==> src/rtl/im_loader_pkg.sv <==
// rtl/im_loader_pkg.sv - shared constants and state encoding for the IM loader
// Contents:
//   BASE_ADDR  byte address of the first written word (boot PC)
//   IM_DEPTH   IM capacity in words, also the largest legal word_count
//   CNT_W      width of word_count / words_done
//   state_t    loader FSM state encoding
package im_loader_pkg;

  localparam logic [31:0] BASE_ADDR = 32'h0000_3000;
  localparam int          IM_DEPTH  = 8192;
  localparam int          CNT_W     = 14;

  typedef enum logic [1:0] {
    ST_IDLE  = 2'd0,
    ST_RECV  = 2'd1,
    ST_WRITE = 2'd2,
    ST_DONE  = 2'd3
  } state_t;

endpackage

==> src/rtl/im_loader_byte_packer.sv <==
// rtl/im_loader_byte_packer.sv - 8->32 big-endian byte packer for the IM loader
// Ports:
//   clk, reset   clock, asynchronous active-low reset
//   clear        restart packing at byte 0 (accepted load start)
//   accept       a byte is consumed this cycle
//   in_data      byte being consumed
//   word         packed word including the byte consumed this cycle
//   word_valid   this cycle's accepted byte completes a word
module im_loader_byte_packer (
  input  logic        clk,
  input  logic        reset,
  input  logic        clear,
  input  logic        accept,
  input  logic [7:0]  in_data,
  output logic [31:0] word,
  output logic        word_valid
);

  logic [31:0] word_q;
  logic [1:0]  idx;

  // Look-ahead view so the top can capture the complete word on the same
  // edge that consumes the fourth byte.
  assign word       = {word_q[23:0], in_data};
  assign word_valid = accept && (idx == 2'd3);

  always_ff @(posedge clk or negedge reset) begin
    if (!reset) begin
      word_q <= '0;
      idx    <= '0;
    end else if (clear) begin
      word_q <= '0;
      idx    <= '0;
    end else if (accept) begin
      word_q <= word;
      idx    <= idx + 2'd1;
    end
  end

endmodule

==> src/rtl/im_loader.sv <==
// rtl/im_loader.sv - byte-stream loader writing packed words into instruction memory
// Ports:
//   clk, reset              clock, asynchronous active-low reset
//   start, word_count       load request and number of words to load
//   in_valid, in_data       byte stream in (MSB of each word first)
//   in_ready                loader accepts a byte this cycle
//   im_we, im_addr, im_wdata IM write port
//   cpu_hold, busy          fetch-stage hold / load in progress
//   done, err               last load completed / last start rejected
//   words_done, checksum    progress and mod-2^32 sum of written words
module im_loader
  import im_loader_pkg::*;
(
  input  logic             clk,
  input  logic             reset,
  input  logic             start,
  input  logic [CNT_W-1:0] word_count,
  input  logic             in_valid,
  input  logic [7:0]       in_data,
  output logic             in_ready,
  output logic             im_we,
  output logic [31:0]      im_addr,
  output logic [31:0]      im_wdata,
  output logic             cpu_hold,
  output logic             busy,
  output logic             done,
  output logic             err,
  output logic [CNT_W-1:0] words_done,
  output logic [31:0]      checksum
);

  state_t           state, state_nxt;
  logic [CNT_W-1:0] count_q;
  logic [CNT_W-1:0] words_inc;
  logic             start_ok;
  logic             count_zero;
  logic             count_bad;
  logic             accept;
  logic             last_word;
  logic [31:0]      packed_word;
  logic             word_valid;

  // start is only honoured while no load is running
  assign start_ok   = start && ((state == ST_IDLE) || (state == ST_DONE));
  assign count_zero = (word_count == '0);
  assign count_bad  = (word_count > CNT_W'(IM_DEPTH));
  assign accept     = in_valid && in_ready;
  assign words_inc  = words_done + 1'b1;
  assign last_word  = (words_inc == count_q);

  assign in_ready = (state == ST_RECV);
  assign im_we    = (state == ST_WRITE);
  assign busy     = (state == ST_RECV) || (state == ST_WRITE);
  assign cpu_hold = busy;

  im_loader_byte_packer u_packer (
    .clk        (clk),
    .reset      (reset),
    .clear      (start_ok),
    .accept     (accept),
    .in_data    (in_data),
    .word       (packed_word),
    .word_valid (word_valid)
  );

  always_ff @(posedge clk or negedge reset) begin
    if (!reset) begin
      state <= ST_IDLE;
    end else begin
      state <= state_nxt;
    end
  end

  always_comb begin
    state_nxt = state;
    case (state)
      ST_IDLE, ST_DONE: begin
        if (start) begin
          if (count_zero)     state_nxt = ST_DONE;
          else if (count_bad) state_nxt = ST_IDLE;
          else                state_nxt = ST_RECV;
        end
      end
      ST_RECV: begin
        if (word_valid) state_nxt = ST_WRITE;
      end
      ST_WRITE: begin
        state_nxt = last_word ? ST_DONE : ST_RECV;
      end
      default: state_nxt = ST_IDLE;
    endcase
  end

  always_ff @(posedge clk or negedge reset) begin
    if (!reset) begin
      count_q    <= '0;
      im_addr    <= BASE_ADDR;
      im_wdata   <= '0;
      words_done <= '0;
      checksum   <= '0;
      done       <= 1'b0;
      err        <= 1'b0;
    end else begin
      if (start_ok) begin
        if (count_zero) begin
          done       <= 1'b1;
          err        <= 1'b0;
          words_done <= '0;
          checksum   <= '0;
        end else if (count_bad) begin
          err  <= 1'b1;
          done <= 1'b0;
        end else begin
          count_q    <= word_count;
          words_done <= '0;
          checksum   <= '0;
          err        <= 1'b0;
          done       <= 1'b0;
          im_addr    <= BASE_ADDR;
        end
      end

      // Capture the word as its last byte arrives; it then stays on
      // im_wdata through the WRITE cycle and afterwards.
      if ((state == ST_RECV) && word_valid) begin
        im_wdata <= packed_word;
      end

      if (state == ST_WRITE) begin
        words_done <= words_inc;
        checksum   <= checksum + im_wdata;
        im_addr    <= im_addr + 32'd4;
        if (last_word) done <= 1'b1;
      end
    end
  end

endmodule

==> config.mk <==
export PLATFORM = ihp-sg13g2
export DESIGN_NAME = im_loader
export DESIGN_NICKNAME = d
export VERILOG_FILES = /design/src/rtl/im_loader_pkg.sv /design/src/rtl/im_loader_byte_packer.sv /design/src/rtl/im_loader.sv
export SDC_FILE = /design/constraint.sdc
export NUM_CORES = 1
export LEC_CHECK = 0
export BUFFER_PORTS_ARGS = -buffer_cell sg13g2_buf_2
export CAP_MARGIN = 20
export CORE_ASPECT_RATIO = 1.1
export CORE_UTILIZATION = 41
export CTS_CLUSTER_DIAMETER = 80
export DETAILED_ROUTE_END_ITERATION = 16
export SYNTH_ARGS = -nofsm -noshare
export SYNTH_HDL_FRONTEND = slang
export SYNTH_SLANG_ARGS = --single-unit
==> constraint.sdc <==
create_clock -name clk -period 2.4 [get_ports clk]
set_input_delay 0.72 -clock clk [delete_from_list [all_inputs] [get_ports clk]]
set_output_delay 0.72 -clock clk [all_outputs]
set_load 0.005 [all_outputs]
# Word level (Yosys, flattened, before mapping)
# Cells that the tools add are included.
dict set report totals {
  ff_bits 154
  out_inout_bits 116
  elab_cells 70
}
dict set report op_classes {
  n_addsub 4
  magnitude_cmp 1
  eq_ne 10
  mux 28
  bitwise 2
  reduce_logical 15
}
# op count
set ops {}
lappend ops {{32-bit two-way mux} 8}
lappend ops {{14-bit two-way mux} 4}
lappend ops {{24-bit two-way mux} 2}
lappend ops {{32-bit by 3-bit adder with 32-bit output (second input constant)} 1}
lappend ops {{32-bit adder} 1}
lappend ops {{14-bit by 1-bit adder with 14-bit output (second input constant)} 1}
lappend ops {{14-bit == test} 1}
lappend ops {{14-bit > comparator (second input constant)} 1}
lappend ops {{14-bit logical NOT} 1}
lappend ops {{2-bit two-way mux} 6}
lappend ops {{1-bit two-way mux} 7}
lappend ops {{2-bit == test (second input constant)} 3}
lappend ops {{2-bit inequality test (second input constant)} 3}
lappend ops {{2-bit case mux with 3 select lines} 1}
lappend ops {{3-bit AND reduction} 2}
lappend ops {{1-bit logical AND} 4}
lappend ops {{2-bit AND reduction} 2}
lappend ops {{2-bit nonzero test} 2}
lappend ops {{3-bit inequality test (second input constant)} 1}
lappend ops {{2-bit by 1-bit adder with 2-bit output (second input constant)} 1}
lappend ops {{2-bit by 1-bit == test with 1-bit output (second input constant)} 1}
lappend ops {{2-bit logical NOT} 1}
lappend ops {{1-bit logical OR} 2}
lappend ops {{2-bit by 1-bit inequality test with 1-bit output (second input constant)} 1}
lappend ops {{2 further kinds} 3}

# Logic depth before layout (Yosys ltp)
dict set report logic_depth {
  depth_word 6
  ltp_mapped 17
}

# Hierarchy
# A second synthesis with hierarchy kept.
dict set report hier_totals {
  hier_cells 1011
  area_unflattened_um2 16256.6
}
# mod instances cells_each area_per_inst_um2 seq_area_each_um2
set modules_own_cells {}
lappend modules_own_cells {im_loader 1 889 13832.5 6172.6}
lappend modules_own_cells {im_loader_byte_packer 1 122 2424.0 1273.7}

# Worst setup path before layout
# No wires, ideal clock.
dict set report synth_timing {
  path_type {input to register}
  start {input word_count[3]}
  end {register im_addr[15]}
  setup_time_ps 122
  arrival_ps 2200
  path_slack_ps 77
  stages 12
  n_path_buf 1
  path_cell_list {nor4_1 nand4_1 buf_1 nand2_1 nand3b_1 a21o_1 nor4_1 nand2b_1 nor2_1 nand2_1 xor2_1 nor2_1}
}
dict set report synth_via {
  elab_chain_len 3
  word_cells_on_any_way 5
  cone_classes {order compare: 1; eq/ne: 2; reduce/logical: 2}
}
# item line
set synth_rtl {}
lappend synth_rtl {{start: declaration} im_loader.sv:17} ;# input logic [CNT_W-1:0] word_count,
lappend synth_rtl {{14-bit > comparator / 14-bit logical NOT (equally long branches)} {im_loader.sv:46, im_loader.sv:45}}
lappend synth_rtl {{2-bit inequality test (no line)} -}
lappend synth_rtl {{3-bit AND reduction (no line) (*)} -}
lappend synth_rtl {{end signal: assignment} im_loader.sv:132} ;# im_addr <= im_addr + 32'd4;
lappend synth_rtl {{end: declaration} im_loader.sv:22} ;# output logic [31:0] im_addr,
# Mark *: on every way between the ends. The rest lies on a longest branch, timed or not.
# A chain may end at the register's enable or synchronous reset.

# Final worst setup path
dict set report layout_timing {
  start {register checksum[10]}
  end {register checksum[30]}
}
dict set report layout_via {
  elab_chain_len 2
}
# item line
set layout_rtl {}
lappend layout_rtl {{start: declaration} im_loader.sv:29} ;# output logic [31:0] checksum
lappend layout_rtl {{start signal: assignment} im_loader.sv:131} ;# checksum <= checksum + im_wdata;
lappend layout_rtl {{32-bit adder} im_loader.sv:131}
lappend layout_rtl {{32-bit two-way mux} im_loader.sv:129} ;# if (state == ST_WRITE) begin
# Every way passes these cells.

==> results.ini <==
[status]
status = finished, violations left
violations = fanout limit

[power]
vdd_drop_max_mv = 5.50
power.total_w = 0.0108
power_per_cell_area_nw_per_um2 = 569
leakage_nw = 1310

[die]
initial_core_util_pct = 41.6
taps = 0
rows = 54
io_pins = 142
fp.dieH_um = 241
core_area_um2 = 38100
die-area_um2 = 53600
die_w_um = 222

[critical_path]
start_kind = flip-flop
required_ns = 2.64
cp.arrival_ns = 2.47
crit_fanout = 8
crit_type = reg -> reg
end_kind = flip-flop

[synth]
ys_types = 33
synth_top_area_cell = dfrbpq_1
yosys_warnings = 1
syn_avg_cell_area_um2 = 15.4
ys_seq_area_share_pct = 47.0
synth_area_leaders = dfrbpq_1, o21ai_1, nand2_1, a21oi_1, mux2_1
ys_ff_latch = 152
synth_area_um2 = 15800
yosys.area.top_type_share_pct = 47.0
netlist_instances = 1026

[timing]
final.setup_skew_ns = 0.00677
drv_slew = 0
fin_crit_sh_pct = 93.0
min_period_ns = 2.23
rsz0062_at_grt = no
fanout_violations = 1
maxSlewHeadroom_pct = 88.3
setup_viol = 0
whs_ns = 0.297
setup_ws_ns = 0.168
max_freq_mhz = 448
hold_viol = 0
tightestPinTransition_ns = 0.293

[finish]
diodes = 0
fin_cells = 1257
fin_nets = 1277
synthToLayoutAreaGrowth_pct = 20.1
fin_util_pct = 49.9
num-fill-cells = 2222
drive_gt1_share_pct = 17.1

[clocking]
htree_num_levels = 5
cts.clk_slew.worst_paths_ns = 0.03
clock_latency_ns = 0.37
clock-sinks = 152
clk_path_buf_depth = 3
cts_buffers = 49
root_buffer = buf_8
cts_tree = done

[place]
post-place-cells = 1199
dp.final_hpwl_um = 27000
numPortBuffers = 139
post-place-ws_ns = -0.186
gp_congestion = 0.501

[drt]
post_drt_wl_per_cell_um = 27.6
vias_per_cell = 6.20
wl_metal4_um = 610
dr.pass1.iters = 4
totalWireLength_um = 34700
drt_iter0_drc = 511
metal2Wirelength_um = 18000
num_vias = 7798
antenna_left = 0
wl_metal3_um = 16000
post-route-drc-count = 0

[global_route]
grt.total_usage_pct = 8.57
antenna_found_initial = 0
grt_pass1_wl_um = 54000
grt_max_degree = 17
grt_pass1_vias = 7932
grt_overflow = 0

[hold_path]
hold_path_class = reg -> reg

[flow_run]
cap_violations = 0

## registers in the layout, indices dropped and copies added, names as in the netlist
| register | flops |
|---|---|
| u_packer.word_q | 24 |
| im_addr | 30 |
| done | 1 |
| checksum | 32 |
| im_wdata | 32 |
| err | 1 |
| state | 2 |
| u_packer.idx | 2 |
| count_q | 14 |
| words_done | 14 |
## cells in the final DEF, fill, tap and decap left out, types with 27 or more instances in the layout
| master | Yosys | layout |
|---|---|---|
| mux2_1 | 39 | 39 |
| xor2_1 | 27 | 27 |
| buf_2 | 9 | 147 |
| o21ai_1 | 118 | 118 |
| nand3_1 | 32 | 32 |
| a21oi_1 | 86 | 86 |
| a21o_1 | 28 | 28 |
| buf_8 | 3 | 40 |
| nand2_1 | 135 | 135 |
| xnor2_1 | 35 | 35 |
| dfrbpq_1 | 152 | 152 |
| buf_1 | 76 | 101 |
| nor2_1 | 74 | 74 |
| inv_1 | 48 | 56 |
| nor3_1 | 30 | 30 |
## what timing repair did
action,CTS,global route
setup endpoints to repair,0,4
setup buffers,0,1
resized for setup,0,1
hold buffers,0,0
## path summary, 6_finish.rpt
path                                startpoint             endpoint  slack [ns]  cells past startpoint
max                               checksum[10]         checksum[30]        0.17                     11
min                        u_packer.word_q[17]  u_packer.word_q[17]        0.30                      2
max reg2reg                       checksum[10]         checksum[30]        0.17                     11
min reg2reg                u_packer.word_q[17]  u_packer.word_q[17]        0.30                      2
max in group asynchronous                reset           im_addr[8]        1.11                      4
min in group asynchronous                reset           count_q[8]        0.74                      2
## layout make-up
cell class / instances / area, um^2 / share of cell area [%]
clock buffers: 49 / 1500 / 7.91
inverters: 48 / 261 / 1.37
flip-flops and latches: 152 / 7450 / 39.1
repair buffers: 261 / 2320 / 12.2
multi-input cells: 737 / 7440 / 39.1
tie cells: 2 / 14.5 / 0.0763
clock inverters: 8 / 43.5 / 0.229
## cell usage after synthesis
| library cell | instances |
|---|---|
| nand2b_1 | 11 |
| nand4_1 | 10 |
| xnor2_1 | 35 |
| buf_1 | 76 |
| mux2_1 | 39 |
| nor3_2 | 1 |
| nand2_1 | 135 |
| buf_2 | 9 |
| nand3_1 | 32 |
| nor4_1 | 10 |
| a21o_1 | 28 |
| nor3_1 | 30 |
| and2_2 | 1 |
| nor4_2 | 2 |
| nor2_1 | 74 |
| or2_1 | 8 |
| a21oi_1 | 86 |
| and4_1 | 10 |
| nor2_2 | 1 |
| inv_1 | 48 |
| buf_8 | 3 |
| xor2_1 | 27 |
| tielo | 1 |
| nand3b_1 | 12 |
| or3_1 | 5 |
| a221oi_1 | 11 |
| o21ai_1 | 118 |
| a22oi_1 | 17 |
| or4_1 | 1 |
| and2_1 | 20 |
| and3_1 | 11 |
| nor2b_1 | 2 |
| dfrbpq_1 | 152 |
## critical path, cell delays in order, from the launching register on
cell and delay (ns):
dfrbpq_1 0.25, xnor2_1 0.12, nor3_1 0.22, nand2b_1 0.13, a221oi_1 0.29, nor4_1 0.12
or4_1 0.27, a21oi_1 0.16, nor4_2 0.09, o21ai_1 0.17, mux2_1 0.20, a22oi_1 0.08
## per-stage QoR
step	cell area, um^2	setup TNS, ns
3_3_place_gp	17500	-0.458
6_report	19000	0
3_5_place_dp	17500	-0.782
5_1_grt	19000	0
2_1_floorplan	15900	0
4_1_cts	19000	0
## power by group
part	internal [W]	total, W	switching, W
Clock	0.00198	0.00288	0.000893
Combinational	0.00127	0.00274	0.00147
Sequential	0.00461	0.00521	0.000594
## layer usage
metal,vias to the layer above,global-route usage [%],part of all wire (%)
Metal5,-,0,0
Metal4,0,0,1.8
Metal3,120,14.4,46
Metal2,3598,20.3,52
Metal1,4080,-,-
## logic make-up after synthesis
kind of cell / after synthesis / synth area share, %
simple gates: 376 / 20.6
compound gates: 260 / 16.1
flops: 152 / 47.0
buf+inv: 136 / 6.09
xor+xnor: 62 / 5.68
mux: 39 / 4.47
other cells: 1 / 0.0458
Power figures use the tool's default switching activity.
